**config.mk**
```make
export PLATFORM = asap7
export DESIGN_NAME = pipe_hazard_ctrl
export DESIGN_NICKNAME = d
export VERILOG_FILES = /design/src/rtl/pipe_hazard_ctrl_pkg.sv /design/src/rtl/pipe_hazard_ctrl_lu_detect.sv /design/src/rtl/pipe_hazard_ctrl.sv
export SDC_FILE = /design/constraint.sdc
export NUM_CORES = 1
export LEC_CHECK = 0
export ABC_CLOCK_PERIOD_IN_PS = 610
export BUFFER_PORTS_ARGS = -buffer_cell BUFx2_ASAP7_75t_R
export CORE_MARGIN = 1
export CORE_UTILIZATION = 55
export CORNER = TC
export DETAILED_ROUTE_END_ITERATION = 8
export PLACE_DENSITY_LB_ADDON = 0.3
export SLEW_MARGIN = 5
export SYNTH_ARGS = -nofsm -noshare
export SYNTH_HDL_FRONTEND = slang
export SYNTH_SLANG_ARGS = --single-unit
```
**constraint.sdc**
```tcl
# times in ps, capacitances in fF
create_clock -name clk -period 610 [get_ports clk]
set_input_delay 61 -clock clk [delete_from_list [all_inputs] [get_ports clk]]
set_output_delay 61 -clock clk [all_outputs]
set_load 3 [all_outputs]
```
**src/rtl/pipe_hazard_ctrl_pkg.sv**
```systemverilog
// Shared types for the pipeline hazard sequencer: latch control codes, FSM states and
// the per-cycle event selected by the priority resolver.
// Latency: n/a (types only). Backpressure: n/a.
package pipe_hazard_ctrl_pkg;

  // Pipeline latch control encoding. 2'b11 is treated as HOLD by the latches.
  localparam logic [1:0] CTR_LOAD  = 2'b00;
  localparam logic [1:0] CTR_HOLD  = 2'b01;
  localparam logic [1:0] CTR_FLUSH = 2'b10;

  typedef enum logic [1:0] {
    S_RUN     = 2'd0,
    S_DC_WAIT = 2'd1,
    S_EX_BUSY = 2'd2,
    S_IC_WAIT = 2'd3
  } state_t;

  // The single winning event of a cycle; both next-state and output decode key off it.
  typedef enum logic [3:0] {
    EV_RUN,
    EV_DC_STALL,
    EV_DC_REL,
    EV_EX_START,
    EV_EX_STALL,
    EV_EX_REL,
    EV_BRANCH,
    EV_LOAD_USE,
    EV_IC_STALL,
    EV_IC_REL
  } evt_t;

  typedef struct packed {
    logic [1:0] ifid;
    logic [1:0] idex;
    logic [1:0] exmm;
    logic [1:0] mmwb;
    logic       pc_en;
    logic       pc_sel_br;
  } ctrl_t;

  function automatic ctrl_t mk_ctrl(input logic [1:0] ifid, input logic [1:0] idex,
                                    input logic [1:0] exmm, input logic [1:0] mmwb,
                                    input logic pc_en, input logic pc_sel_br);
    ctrl_t c;
    c.ifid      = ifid;
    c.idex      = idex;
    c.exmm      = exmm;
    c.mmwb      = mmwb;
    c.pc_en     = pc_en;
    c.pc_sel_br = pc_sel_br;
    return c;
  endfunction

endpackage

```
**src/rtl/pipe_hazard_ctrl_lu_detect.sv**
```systemverilog
// Load-use hazard detect: flags an ID instruction that reads the register a load in EX writes.
// Latency: purely combinational. Backpressure: none, result is consumed the same cycle.
// Ports: id_rx/id_ry (+_v) ID sources, ex_rd/ex_wr_v/ex_mem_rd EX destination, lu_hazard out.
module lu_detect #(
  parameter int REG_W = 4
) (
  input  logic [REG_W-1:0] id_rx,
  input  logic             id_rx_v,
  input  logic [REG_W-1:0] id_ry,
  input  logic             id_ry_v,
  input  logic [REG_W-1:0] ex_rd,
  input  logic             ex_wr_v,
  input  logic             ex_mem_rd,
  output logic             lu_hazard
);

  // Register index 0 is not special in this ISA, so it participates in the compare.
  assign lu_hazard = ex_mem_rd && ex_wr_v &&
                     ((id_rx_v && (id_rx == ex_rd)) || (id_ry_v && (id_ry == ex_rd)));

endmodule

```
**src/rtl/pipe_hazard_ctrl.sv**
```systemverilog
// Pipeline sequencer: drives IF/ID, ID/EX, EX/MEM, MEM/WB latch controls, PC enable and redirect.
// Latency: outputs combinational from state/cnt/inputs; state, cnt, stall counter registered.
// Backpressure: stalls via HOLD/pc_en=0 for D-miss > EX busy > branch > load-use > I-miss.
// Ports: clk, rst (sync, active-high); decode/EX/cache status in; ctrl_* (2b), pc_en,
//        pc_sel_br, state (debug) and stall_cycles (saturating count of pc_en==0 cycles) out.
module pipe_hazard_ctrl
  import pipe_hazard_ctrl_pkg::*;
#(
  parameter int REG_W = 4,
  parameter int LAT_W = 4,
  parameter int CNT_W = 32
) (
  input  logic             clk,
  input  logic             rst,
  input  logic [REG_W-1:0] id_rx,
  input  logic [REG_W-1:0] id_ry,
  input  logic             id_rx_v,
  input  logic             id_ry_v,
  input  logic [REG_W-1:0] ex_rd,
  input  logic             ex_wr_v,
  input  logic             ex_mem_rd,
  input  logic             ex_multi,
  input  logic [LAT_W-1:0] ex_lat,
  input  logic             ex_br_taken,
  input  logic             ic_miss,
  input  logic             ic_ready,
  input  logic             dc_miss,
  input  logic             dc_ready,
  output logic [1:0]       ctrl_ifid,
  output logic [1:0]       ctrl_idex,
  output logic [1:0]       ctrl_exmm,
  output logic [1:0]       ctrl_mmwb,
  output logic             pc_en,
  output logic             pc_sel_br,
  output logic [1:0]       state,
  output logic [CNT_W-1:0] stall_cycles
);

  state_t           state_q, state_nxt;
  state_t           ret_q, ret_nxt;     // where DC_WAIT returns to once the refill lands
  logic [LAT_W-1:0] cnt_q, cnt_nxt;     // remaining EX_BUSY stall cycles before release
  evt_t             evt;
  logic             lu_hazard;
  ctrl_t            ctl;

  lu_detect #(.REG_W(REG_W)) u_lu_detect (
    .id_rx     (id_rx),
    .id_rx_v   (id_rx_v),
    .id_ry     (id_ry),
    .id_ry_v   (id_ry_v),
    .ex_rd     (ex_rd),
    .ex_wr_v   (ex_wr_v),
    .ex_mem_rd (ex_mem_rd),
    .lu_hazard (lu_hazard)
  );

  // State register, busy counter, return state and stall counter.
  always_ff @(posedge clk) begin
    if (rst) begin
      state_q      <= S_RUN;
      ret_q        <= S_RUN;
      cnt_q        <= '0;
      stall_cycles <= '0;
    end else begin
      state_q <= state_nxt;
      ret_q   <= ret_nxt;
      cnt_q   <= cnt_nxt;
      if (!ctl.pc_en && (stall_cycles != {CNT_W{1'b1}}))
        stall_cycles <= stall_cycles + CNT_W'(1);
    end
  end

  // Priority resolver. A pending D-cache wait owns the pipe until dc_ready; an EX_BUSY
  // sequence then blocks everything younger; the rest only act in RUN/IC_WAIT.
  always_comb begin
    evt = EV_RUN;
    if (state_q == S_DC_WAIT)
      evt = dc_ready ? EV_DC_REL : EV_DC_STALL;
    else if (dc_miss)
      evt = EV_DC_STALL;
    else if (state_q == S_EX_BUSY)
      evt = (cnt_q != '0) ? EV_EX_STALL : EV_EX_REL;
    else if ((state_q == S_RUN) && ex_multi && (ex_lat >= LAT_W'(2)))
      evt = EV_EX_START;
    else if (ex_br_taken)
      evt = EV_BRANCH;
    else if (lu_hazard)
      evt = EV_LOAD_USE;
    else if (state_q == S_IC_WAIT)
      evt = ic_ready ? EV_IC_REL : EV_IC_STALL;
    else if (ic_miss)
      evt = EV_IC_STALL;
  end

  // Next-state logic.
  always_comb begin
    state_nxt = state_q;
    ret_nxt   = ret_q;
    cnt_nxt   = cnt_q;
    case (evt)
      EV_DC_STALL: begin
        state_nxt = S_DC_WAIT;
        // Only an EX_BUSY sequence is resumed; an abandoned I-miss is re-raised by the cache.
        if (state_q != S_DC_WAIT)
          ret_nxt = (state_q == S_EX_BUSY) ? S_EX_BUSY : S_RUN;
      end
      EV_DC_REL:   state_nxt = ret_q;
      EV_EX_START: begin
        // First EX cycle is this one and the release cycle is the last, hence lat-2.
        state_nxt = S_EX_BUSY;
        cnt_nxt   = ex_lat - LAT_W'(2);
      end
      EV_EX_STALL: cnt_nxt = cnt_q - LAT_W'(1);
      EV_EX_REL,
      EV_BRANCH,
      EV_IC_REL:   state_nxt = S_RUN;
      EV_IC_STALL: state_nxt = S_IC_WAIT;
      default:     ;
    endcase
  end

  // Output decode.
  always_comb begin
    ctl = mk_ctrl(CTR_LOAD, CTR_LOAD, CTR_LOAD, CTR_LOAD, 1'b1, 1'b0);
    if (rst) begin
      ctl = mk_ctrl(CTR_FLUSH, CTR_FLUSH, CTR_FLUSH, CTR_FLUSH, 1'b0, 1'b0);
    end else begin
      case (evt)
        EV_DC_STALL: ctl = mk_ctrl(CTR_HOLD,  CTR_HOLD,  CTR_HOLD,  CTR_FLUSH, 1'b0, 1'b0);
        EV_EX_START,
        EV_EX_STALL: ctl = mk_ctrl(CTR_HOLD,  CTR_HOLD,  CTR_FLUSH, CTR_LOAD,  1'b0, 1'b0);
        EV_BRANCH:   ctl = mk_ctrl(CTR_FLUSH, CTR_FLUSH, CTR_LOAD,  CTR_LOAD,  1'b1, 1'b1);
        EV_LOAD_USE: ctl = mk_ctrl(CTR_HOLD,  CTR_FLUSH, CTR_LOAD,  CTR_LOAD,  1'b0, 1'b0);
        EV_IC_STALL: ctl = mk_ctrl(CTR_FLUSH, CTR_LOAD,  CTR_LOAD,  CTR_LOAD,  1'b0, 1'b0);
        default:     ;
      endcase
    end
  end

  assign ctrl_ifid = ctl.ifid;
  assign ctrl_idex = ctl.idex;
  assign ctrl_exmm = ctl.exmm;
  assign ctrl_mmwb = ctl.mmwb;
  assign pc_en     = ctl.pc_en;
  assign pc_sel_br = ctl.pc_sel_br;
  assign state     = state_q;

endmodule

```
* After elaboration in Yosys (flattened, before gate mapping) *
Index checks and enable logic that the tools add are counted.

cells by class
  add/subtract/negate cells = 3
  $lt $le $gt $ge = 1
  equal/unequal tests = 16
  multiplexer cells = 16
  reduce and logical (&&, ||, !) cells = 16

operators with widths
  kind                   number
  $pmux 10 s5            1
  $add 32x1->32 const B  1
  $mux 4                 8
  $ne 32x32->1 const B   1
  $eq 4x3->1 const B     4
  $mux 10                1
  $pmux 2 s5             1
  $eq 4x2->1 const B     2
  $eq 4x4->1             2
  $eq 4x4->1 const B     2
  $pmux 4 s2             1
  $logic_and 1x1->1      7
  $reduce_bool 5->1      1
  $eq 2x2->1 const B     2
  $eq 4x1->1 const B     1
  $ge 4x2->1 const B     1
  $mux 2                 2
  $reduce_bool 4->1      1
  $sub 4x1->4 const B    1
  $sub 4x2->4 const B    1
  $reduce_or 3->1        1
  $eq 2x1->1 const B     1
  $logic_not 2->1        1
  $mux 1                 2
  6 further kinds        6

word-level totals
  bits in registers = 40
  output and inout bits = 44

* Logic depth before layout (Yosys ltp) *
Gate-level depths: netlist of the first run.

  word-level depth = 16
  depth in mapped cells = 12
  depth with buffers taken out = 9

* Hierarchy *
Synthesis of the first run repeated with hierarchy kept, for this count alone.

unflattened totals
  cell total of the unflattened synthesis = 314
  area total of the unflattened synthesis = 37.893 µm²

by module, submodules not included
  module            instances  cells an instance  area each (µm²)  sequential area each (µm²)
  pipe_hazard_ctrl  1          301                36.100           11.372
  lu_detect         1          13                 1.793            0.000

* Worst setup path before layout of the first run *
Ideal clock, no wire load.

  kind = flip-flop to flip-flop
  start point = reg stall_cycles[3]
  end point = reg stall_cycles[23]
  library setup time = 20.2 ps
  arrival time = 422.8 ps
  slack = 167.0 ps
  stages on the path, launching flop included = 11
  path buffers = 1
  period minus slack after synthesis = 443.0 ps
  path through = DFFHQNx1 OR5x1 OR3x1 OR3x2 OR3x2 OR4x1 NAND3x1 AOI211x1 BUFx6f NAND2x1 AND3x2

on the way
  word-level cells in the longest chain between the ends = 2

RTL lines
  element                                                line                    source
  from (decl)                                            pipe_hazard_ctrl.sv:36  output logic [CNT_W-1:0] stall_cycles
  from (signal assigned)                                 pipe_hazard_ctrl.sv:69  stall_cycles <= stall_cycles + CNT_W'(1);
  branches (longest 2 deep; another with $add 32x1->32)  --

Several ways; the timed one is not identified.
A chain may end at the register's enable or synchronous reset.

* Final worst setup path of the first run *
  start point = reg stall_cycles[3]
  end point = reg stall_cycles[18]

Same word-level chain as after synthesis.

==> impl_metrics.csv, run 1 <==
group,metric,value,unit
sta,maxSlewViolCount,0,
clock_network,clk_path_buf_depth,2,
routing,via_per_inst,6.72,
setup_path,cpPeakStageDelay,77,ps
sta,worst_pin_slew,175,ps
setup_path,cpMaxStageDelayCell,"AO21x1",
routing,routed-wl-m4,66,microns
routing,dr_wl_m3,335,microns
setup_path,criticalPathCategory,"reg2reg",
synthesis,synth_top_area_frac,0.308,
clock_network,clock-sinks,39,
routing,drtPass1Iterations,3,
setup_path,critPathRequiredTime,652,ps
floorplan,die_area,104,sq um
sta,setup_viol,0,
setup_path,start_kind,"flop",
routing,m2_length,254,microns
floorplan,io_pins,72,
global_routing,overflow,0,
floorplan,die_w,10.2,microns
layout,drive_above_1_share,0.399,
place,port-buffer-count,70,
synthesis,ys_ff_latch,39,
clock_network,h-tree-depth,2,
clock_network,cts-hold-fix-buffers,0,
setup_path,arrival,536,ps
global_routing,grtUsagem4,0.0335,
layout,area.growth.synth_to_final,17.6,%
sta,fin_crit,495,ps
layout,final_net_count,393,
synthesis,syn-num-nets,329,
global_routing,grt_max_degree,27,
sta,fin_ws,115,ps
synthesis,synth-async-reset-ratio,0,
synthesis,ys_types,35,
floorplan,core_region_area,66.0,sq um
synthesis,synth_seq_area_share,0.308,
synthesis,ys.flop_type,"DFFHQNx1",
pwr,ir_drop,0.00109,V
setup_path,cp_max_fo,18,
setup_path,crit_chain,"OR5x1, OR3x1, OR3x2, OR3x2, OR4x1, OAI21x1, AO21x1, OR4x1, AND3x1",
routing,drt_wl_total,702,microns
synthesis,netlist_area,36.9,sq um
floorplan,start_util,0.559,
sta,skew,6.42,ps
sta,slew_headroom,0.455,
layout,diodes,0,
clock_network,cts_resized,0,
sta,fmax,2020,MHz
sta,fin_crit_sh,0.811,
floorplan,rows,30,
floorplan,die_h,10.2,microns
run,max-cap-violations,0,
routing,vias,2862,
clock_network,clkTransAtPathRegs,42,ps
global_routing,grt_use_total,0.0870,
global_routing,grt_pass1_vias,2861,
synthesis,ys_top_cells_by_area,"DFFHQNx1, NOR2x1, AO21x1",
pwr,power.density,4110,mW/mm^2
clock_network,numCtsBuffers,5,
min_path,hold_class,"in2reg",
pwr,total_power,0.178,mW
synthesis,yosysWarnings,1,
pwr,p_leak,38.5,nW
setup_path,r2r_setup_slack,115,ps
routing,ant_nets,0,
clock_network,clock_latency,56,ps
global_routing,m2_usage,0.175,
synthesis,yosysTopAreaCell,"DFFHQNx1",
run_status,status,"complete, no violations",
setup_path,critPathCaptureType,"flop",
layout,final_cell_area,43.4,sq um
sta,finalHoldViolCount,0,
routing,drtIter0Drc,33,
layout,final_core_util,0.657,
routing,wire_per_inst,1.65,microns
clock_network,postCtsSetupBuffers,0,
sta,grt_setup_unrepaired,"no",
synthesis,syn_avg_cell_area,0.123,sq um
place,placed_cell_area,42.6,sq um
routing,remaining_drc_errors,0,
global_routing,grt.busiest_layer,"M3",
global_routing,grt_use_m3,0.178,
place,place.gp.congestion,0.537,
synthesis,syn_inst,301,
clock_network,root_buffer,"BUFx2",
clock_network,cts_tree,"done",
global_routing,grt_pass1_wl,1.17,mm
place,pre_cts_ws,122,ps
sta,tns,0,ps
place,dp_hpwl,544,microns
==> placed cells by master, fill, tap and decap left out, types with 13 or more instances in the layout <==
cell / instances
OR4x1: 13
AO21x1: 22
BUFx2: 75
DFFHQNx1: 39
AND3x1: 13
OR3x1: 14
NOR2x1: 24
INVx1: 41
==> path summary, 6_finish.rpt <==
| check | depth (start not counted) | endpoint | start |
|---|---|---|---|
| worst max-delay path | 9 | stall_cycles[18]$_SDFFE_PP0P_ | stall_cycles[3]$_SDFFE_PP0P_ |
| worst min-delay path | 3 | cnt_q[1]$_SDFFE_PP0P_ | ex_lat[1] |
| worst max register to register | 9 | stall_cycles[18]$_SDFFE_PP0P_ | stall_cycles[3]$_SDFFE_PP0P_ |
| worst min register to register | 1 | stall_cycles[31]$_SDFFE_PP0P_ | stall_cycles[31]$_SDFFE_PP0P_ |
==> per-layer routing <==
layer	vias up	share of wire
M3	163	0.48
M5	0	0.066
M7	-	0
M6	0	0
M2	1483	0.36
M4	43	0.094
M1	1173	-
==> registers in the layout, indices dropped and copies added (netlist names) <==
| signal | count |
|---|---|
| cnt_q | 4 |
| state | 2 |
| ret_q | 1 |
| stall_cycles | 32 |
==> per-stage QoR <==
stage	hold WS [ps]	cells
2_1_floorplan	54.8	301
3_3_place_gp	56.3	418
3_5_place_dp	56.8	418
4_1_cts	34.5	426
5_1_grt	33.5	426
6_report	35.7	426
==> power breakdown <==
part / internal [mW] / total [mW] / switching [mW]
Clock: 0.0170 / 0.0451 / 0.0281
Combinational: 0.0230 / 0.0510 / 0.0280
Sequential: 0.0789 / 0.0823 / 0.00343
==> cells in the mapped netlist (3+ instances only) <==
cell and number:
NOR2x1 24, AOI21x1 5, OR5x1 3, AND3x2 6, OA31x2 3, OA211x2 11, OR3x1 14, AOI211x1 8
AND3x1 13, DFFHQNx1 39, AND4x1 6, NOR3x1 5, OAI21x1 9, OA21x2 11, XNOR2x2 9, AO21x1 22
BUFx2 10, OR4x1 13, OR2x2 10, NAND2x1 11, XOR2x2 3, INVx1 41, AND2x2 8
==> critical path: cells and delay by family (launching register included) <==
kind	cells	cell delay, ps
DFF	1	71
AOI/OAI and AO/OA	2	95
and+or+nand+nor	7	311
==> logic make-up after synthesis <==
kind of cell,count (synthesis),share of synthesized area
AOI/OAI and AO/OA,76,0.250
xor gates and xnor gates,12,0.0522
adders and majority gates,1,0.00356
buffers and inverters,55,0.0810
DFF,39,0.308
other,1,0.00119
and+or+nand+nor,117,0.304
==> cell type report <==
| cell class | count | area, sq um |
|---|---|---|
| clock inverter | 2 | 0.175 |
| timing repair buffer | 71 | 5.19 |
| multi-input combinational | 206 | 22.5 |
| tap | 60 | 1.75 |
| inverter | 41 | 1.79 |
| fill | 390 | 22.7 |
| tie | 1 | 0.0437 |
| clock buffer | 6 | 0.569 |
| sequential | 39 | 11.4 |
Power figures use the tool's default switching activity.
==> inputs of run 2 (changes only) <==
Settings changed: ABC_AREA set to 1, ABC_CLOCK_PERIOD_IN_PS 610 to 455.
Clock period 610 ps to 455 ps, I/O delays scaled along.
==> run 2 against run 1 <==
Routed wire length increased by 30%. First-iteration DRC count increased by 110%. Critical path depth increased by 3. Global-route usage decreased by 0.22 points. Clock-buffer cell count increased by 1. Register-to-register slack got worse by 90 ps. Clock power increased by 31%. Flip-flop and latch count unchanged. Area after synthesis increased by 40%.
==> impl_metrics.csv, run 2 <==
group,metric,value,unit
routing,drtPass1Iterations,4,
floorplan,core_region_area,90.8,sq um
synthesis,ys_ff_latch,39,
layout,layout_common_cells,"BUFx2, INVx1, OAI21x1, XOR2x2, DFFHQNx1",
sta,worst_pin_slew,157,ps
setup_path,r2r_setup_slack,26,ps
clock_network,clkTransAtPathRegs,36,ps
setup_path,crit_cells,12,
synthesis,synth.most_common_cell,"INVx1",
clock_network,cts_tree,"done",
sta,fin_ws,13.3,ps
floorplan,die_area,136,sq um
layout,final_net_count,507,
place,dp_hpwl,718,microns
setup_path,start_kind,"flop",
global_routing,grt_max_degree,38,
pwr,power.density,8100,mW/mm^2
setup_path,arrival,396,ps
routing,drt_wl_total,912,microns
sta,grt_setup_unrepaired,"yes",
run_status,status,"complete, no violations",
clock_network,clock_latency,55,ps
place,port-buffer-count,70,
min_path,hold_class,"in2reg",
synthesis,syn_inst,405,
routing,drtIter0Drc,70,
layout,area.growth.synth_to_final,13.7,%
sta,setup_viol,0,
clock_network,clk_path_buf_depth,2,
sta,finalHoldViolCount,0,
routing,dr_wl_m3,471,microns
place,placedCellCount,534,
routing,routed-wl-m4,75,microns
setup_path,cp_max_fo,8,
setup_path,crit_family,"simple AND/OR/NAND/NOR gates",
sta,skew,6.59,ps
clock_network,root_buffer,"BUFx2",
run,max-cap-violations,0,
setup_path,criticalPathCategory,"reg2out",
floorplan,rows,35,
routing,m2_length,334,microns
layout,layout_commonest_cell,"BUFx2",
layout,diodes,0,
floorplan,die_h,11.7,microns
setup_path,cpPeakStageDelay,76,ps
clock_network,cts-hold-fix-buffers,0,
routing,remaining_drc_errors,0,
setup_path,ff2ff_path_depth,12,
layout,largest_reg_flops,32,
synthesis,synth-async-reset-ratio,0,
sta,fin_crit_sh,0.971,
setup_path,critPathCaptureType,"output pin",
routing,vias,3561,
synthesis,ys.flop_type,"DFFHQNx1",
sta,fin_crit,442,ps
pwr,p_leak,52.9,nW
layout,multi_input_area,34.7,sq um
layout,regArea,11.4,sq um
min_path,whs_path_depth,3,
setup_path,critPathRequiredTime,410,ps
pwr,ir_drop,0.00326,V
sta,maxSlewViolCount,0,
synthesis,synth_commonest_cells,"INVx1, OAI21x1, DFFHQNx1, XOR2x2, AOI21x1",
synthesis,yosysWarnings,1,
synthesis,ys_top_cells_by_area,"DFFHQNx1, XOR2x2, NAND3x1",
setup_path,cpMaxStageDelayCell,"DFFHQNx1",
synthesis,ys_types,33,
layout,drive_above_1_share,0.370,
layout,regMostFlops,"stall_cycles",
global_routing,grt_use_total,0.0848,
synthesis,synth_seq_area_share,0.221,
sta,slew_headroom,0.508,
floorplan,die_w,11.7,microns
routing,ant_nets,0,
floorplan,start_util,0.567,
clock_network,h-tree-depth,2,
synthesis,netlist_area,51.5,sq um
synthesis,yosysTopAreaCell,"DFFHQNx1",
layout,nFillCells,490,
synthesis,syn-num-nets,433,
global_routing,grt_pass1_wl,1.55,mm
routing,via_per_inst,6.49,
global_routing,overflow,0,
layout,finalNonFillerCells,549,
synthesis,synth_top_area_frac,0.221,
setup_path,critPathBufInv,4,
setup_path,crit_chain,"AND3x1, AND2x2, INVx1, NAND3x1, AOI21x1, BUFx6f, OAI21x1, INVx1, NAND2x1, NAND3x1, OAI21x1, BUFx2",
synthesis,syn_avg_cell_area,0.127,sq um
place,place.gp.congestion,0.539,
clock_network,numCtsBuffers,5,
layout,final_cell_area,58.6,sq um
floorplan,io_pins,72,
sta,fmax,2260,MHz
global_routing,grt_pass1_vias,3603,
place,pre_cts_ws,26.9,ps
routing,wire_per_inst,1.66,microns
place,placed_cell_area,57.1,sq um
clock_network,clock-sinks,39,
[run 2: cell count changes after synthesis, moves of 10 or more]
cell,delta
AO21x1,-13
AOI21x1,+33
NAND2x1,+10
NAND3x1,+35
OA211x2,-10
OAI21x1,+34
OR2x2,-10
OR4x1,-12
XOR2x2,+36
[run 2: worst paths after layout]
| kind | from | endpoint |
|---|---|---|
| setup / recovery | state[1]$_SDFFE_PP0P_ | pc_en |
| hold / removal | ex_lat[0] | cnt_q[0]$_SDFFE_PP0P_ |
| setup reg to reg | stall_cycles[0]$_SDFFE_PP0P_ | stall_cycles[15]$_SDFFE_PP0P_ |
| hold reg to reg | stall_cycles[31]$_SDFFE_PP0P_ | stall_cycles[31]$_SDFFE_PP0P_ |
[run 2: worst register-to-register path, stage delays in order (launching register included)]
cell	delay, ps
DFFHQNx1	74
NOR2x1	22
AND2x2	28
AND4x2	46
NAND2x2	16
NOR2x2	20
AND2x2	31
AND3x1	30
AND2x2	25
AND3x1	35
BUFx6f	47
OAI21x1	26
AOI21x1	13
[run 2: repair_timing]
| action | 4_1_cts | 5_1_grt |
|---|---|---|
| pin swaps | 1 | 3 |
| setup endpoints to repair | 3 | 3 |
| setup buffers | 1 | 7 |
| resized for setup | 0 | 3 |
[run 2: kinds of logic after synthesis]
family / share of synthesized area
other cells: 0.000849
compound gates: 0.220
simple gates: 0.312
flops: 0.221
buf+inv: 0.106
xor+xnor: 0.140
[run 2: where the power goes]
group / internal, mW / switching [mW]
Clock: 0.0244 / 0.0344
Combinational: 0.107 / 0.181
Sequential: 0.117 / 0.00952
[run 2: per-layer routing]
metal | part of all wire | vias to the layer above | global-route usage
M1 | - | 1460 | -
M2 | 0.37 | 1904 | 0.173
M3 | 0.52 | 155 | 0.185
M4 | 0.082 | 42 | 0.0284
M5 | 0.034 | 0 | 0.0217
M6 | 0 | 0 | 0
M7 | 0 | - | 0
[run 2: through the flow]
step	hold WS [ps]	power, mW	util	TNS [ps]
5_1_grt	23.9	0.491	0.645	-8.87
2_1_floorplan	52.0	0.386	-	0
6_report	26.5	0.475	0.645	0
3_3_place_gp	53.8	0.400	0.628	0
3_5_place_dp	54.3	0.403	0.628	0
4_1_cts	24.3	0.461	0.637	0
[run 2: area by class of cell]
| type | instances | area share |
|---|---|---|
| well taps | 70 | 0.0348 |
| multi-input cells | 286 | 0.592 |
| repair buffers | 88 | 0.120 |
| clock buffers | 7 | 0.0117 |
| tie cells | 1 | 0.000747 |
| inverters | 58 | 0.0463 |
| flip-flops and latches | 39 | 0.194 |
==> inputs of run 3 (changes only) <==
Settings changed: CORE_UTILIZATION 55 to 58, SYNTH_HIERARCHICAL set to 1, SYNTH_MINIMUM_KEEP_SIZE set to 0.
==> run 3 against run 2 <==
Register-to-register slack better by 28 ps. Clock skew decreased by 1.3 ps. Final area rose by 2.3%. Non-clock buffer count decreased by 4. First-iteration DRC count decreased by 26%. Cell count is 1.6% higher. Critical path type unchanged. Core utilization rose by 1.8 points. Synthesized cell count grew 3.5%. Clock power down 3%. Flip-flop and latch count unchanged. Critical path depth fell by 3.
==> impl_metrics.csv, run 3 <==
group,metric,value,unit
run_status,status,"complete, no violations",
floorplan,core_region_area,90.3,sq um
synthesis,syn_inst,419,
layout,drive_above_1_share,0.326,
clock_network,numCtsBuffers,5,
sta,fmax,2310,MHz
global_routing,grt_pass1_vias,3599,
clock_network,cts_tree,"done",
synthesis,yosysTopAreaCell,"DFFHQNx1",
setup_path,critPathBufInv,2,
layout,layout_common_cells,"BUFx2, INVx1, OAI21x1, AOI21x1, DFFHQNx1",
clock_network,clk_path_buf_depth,2,
setup_path,critPathRequiredTime,410,ps
setup_path,cp_max_fo,7,
place,place.gp.congestion,0.530,
routing,via_per_inst,6.49,
global_routing,grt_use_total,0.0876,
synthesis,synth_top_area_frac,0.213,
synthesis,netlist_area,53.5,sq um
floorplan,rows,35,
synthesis,yosysWarnings,33,
layout,layout_commonest_cell,"BUFx2",
floorplan,die_area,135,sq um
synthesis,syn_avg_cell_area,0.128,sq um
setup_path,r2r_setup_slack,54,ps
clock_network,clkTransAtPathRegs,36,ps
floorplan,io_pins,72,
synthesis,ys_top_cells_by_area,"DFFHQNx1, NAND3x1, OAI21x1",
setup_path,criticalPathCategory,"reg2out",
routing,remaining_drc_errors,0,
layout,nFillCells,492,
layout,largest_reg_flops,32,
global_routing,grt_max_degree,32,
setup_path,crit_family,"simple AND/OR/NAND/NOR gates",
synthesis,synth-async-reset-ratio,0,
synthesis,synth.most_common_cell,"INVx1",
global_routing,grt_pass1_wl,1.59,mm
clock_network,clock-sinks,39,
place,port-buffer-count,70,
layout,regMostFlops,"stall_cycles",
pwr,ir_drop,0.00225,V
sta,fin_ws,21.4,ps
sta,fin_crit_sh,0.953,
global_routing,overflow,0,
place,dp_hpwl,733,microns
layout,final_net_count,516,
floorplan,die_h,11.6,microns
floorplan,die_w,11.6,microns
layout,regArea,11.4,sq um
setup_path,cp_common_cell,"AO21x1",
sta,grt_setup_unrepaired,"no",
synthesis,synth_comb_area_leader,"simple AND/OR/NAND/NOR gates",
synthesis,synth_simple_gate_area_frac,0.349,
synthesis,synth_commonest_cells,"INVx1, OAI21x1, AOI21x1",
sta,fin_crit,434,ps
setup_path,start_kind,"flop",
routing,drtPass1Iterations,4,
clock_network,clock_latency,54,ps
routing,drt_wl_total,933,microns
layout,diodes,0,
place,pre_cts_ws,32.9,ps
routing,ant_nets,0,
synthesis,ys_ff_latch,39,
routing,vias,3620,
sta,slew_headroom,0.558,
setup_path,critPathCaptureType,"output pin",
synthesis,synthXorXnorAreaFrac,0.103,
pwr,p_leak,52.1,nW
sta,worst_pin_slew,141,ps
layout,multi_input_area,36.0,sq um
setup_path,cpMaxStageDelayCell,"DFFHQNx2",
min_path,hold_class,"in2reg",
synthesis,ys.flop_type,"DFFHQNx1",
synthesis,synth_seq_area_share,0.213,
synthesis,ys_types,37,
sta,tns,0,ps
synthesis,synthAdderAreaFrac,0,
sta,skew,5.34,ps
routing,wire_per_inst,1.67,microns
sta,finalHoldViolCount,0,
run,max-cap-violations,0,
floorplan,start_util,0.592,
layout,area.growth.synth_to_final,12.1,%
sta,setup_viol,0,
sta,maxSlewViolCount,0,
clock_network,root_buffer,"BUFx2",
synthesis,synth_compound_area_frac,0.218,
synthesis,syn-num-nets,447,
clock_network,h-tree-depth,2,
setup_path,crit_chain,"NAND3x2, OAI21x1, NOR3x1, INVx1, NAND3x1, NOR2x1, AO21x1, AO21x1, BUFx2",
setup_path,arrival,388,ps
setup_path,cpPeakStageDelay,91,ps
routing,drtIter0Drc,52,
pwr,power.density,6710,mW/mm^2
-- run 3: worst register-to-register path: cells and delay by family (launching register included) --
| family | cells | stage delay (ps) |
|---|---|---|
| buffers and inverters | 4 | 110 |
| flip-flops | 1 | 91 |
| AO/OA/AOI/OAI | 4 | 90 |
| AND/OR/NAND/NOR | 5 | 96 |
-- run 3: cells by family (layout without fill, tap and decap cells) --
group | count (synthesis) | in the layout
AO/OA/AOI/OAI | 101 | 101
buffers and inverters | 91 | 160
AND/OR/NAND/NOR | 153 | 153
flip-flops | 39 | 39
other | 1 | 1
XOR/XNOR | 34 | 34
-- run 3: where the power goes --
part | total [mW] | leakage, nW | switching, mW | internal, mW
Combinational | 0.219 | 42.6 | 0.141 | 0.0784
Clock | 0.0574 | 0.784 | 0.0330 | 0.0244
Sequential | 0.125 | 8.67 | 0.0107 | 0.115
-- run 3: worst paths after layout --
kind | from | end | cells past startpoint
setup / recovery | state[1]$_SDFFE_PP0P_ | ctrl_ifid[0] | 9
hold / removal | ex_lat[1] | cnt_q[1]$_SDFFE_PP0P_ | 3
setup reg to reg | state[1]$_SDFFE_PP0P_ | stall_cycles[30]$_SDFFE_PP0P_ | 13
hold reg to reg | stall_cycles[31]$_SDFFE_PP0P_ | stall_cycles[31]$_SDFFE_PP0P_ | 1
-- run 3: repair_timing --
item / CTS / global route
gates resized for setup: 2 / 1
setup endpoints to repair: 2 / 2
hold buffers: 0 / 0
setup buffers: 1 / 5
pin swaps: 0 / 3
cloned: 0 / 0
-- run 3: layout make-up --
type / count / share of cell area
clock buffers: 7 / 0.0114
multi-input cells: 288 / 0.601
well taps: 70 / 0.0341
flip-flops and latches: 39 / 0.190
repair buffers: 84 / 0.109
inverters: 69 / 0.0540
tie cells: 1 / 0.000730
-- run 3: routing by layer --
metal	up-vias	global-route usage	wire length (microns)
M7	-	0	0
M6	0	0	0
M5	0	0.0272	39
M4	41	0.0290	84
M3	170	0.185	467
M2	1930	0.185	343
M1	1479	-	-
-- run 3: per-stage QoR --
stage / power (mW) / hold slack [ps] / utilization / instances / cell area, sq um
6_report: 0.402 / 24.5 / 0.663 / 558 / 59.9
5_1_grt: 0.418 / 23.1 / 0.663 / 558 / 59.9
4_1_cts: 0.394 / 22.8 / 0.657 / 553 / 59.3
3_5_place_dp: 0.337 / 53.8 / 0.647 / 545 / 58.5
3_3_place_gp: 0.336 / 53.4 / 0.647 / 545 / 58.5
2_1_floorplan: 0.330 / 52.0 / - / 419 / 53.5
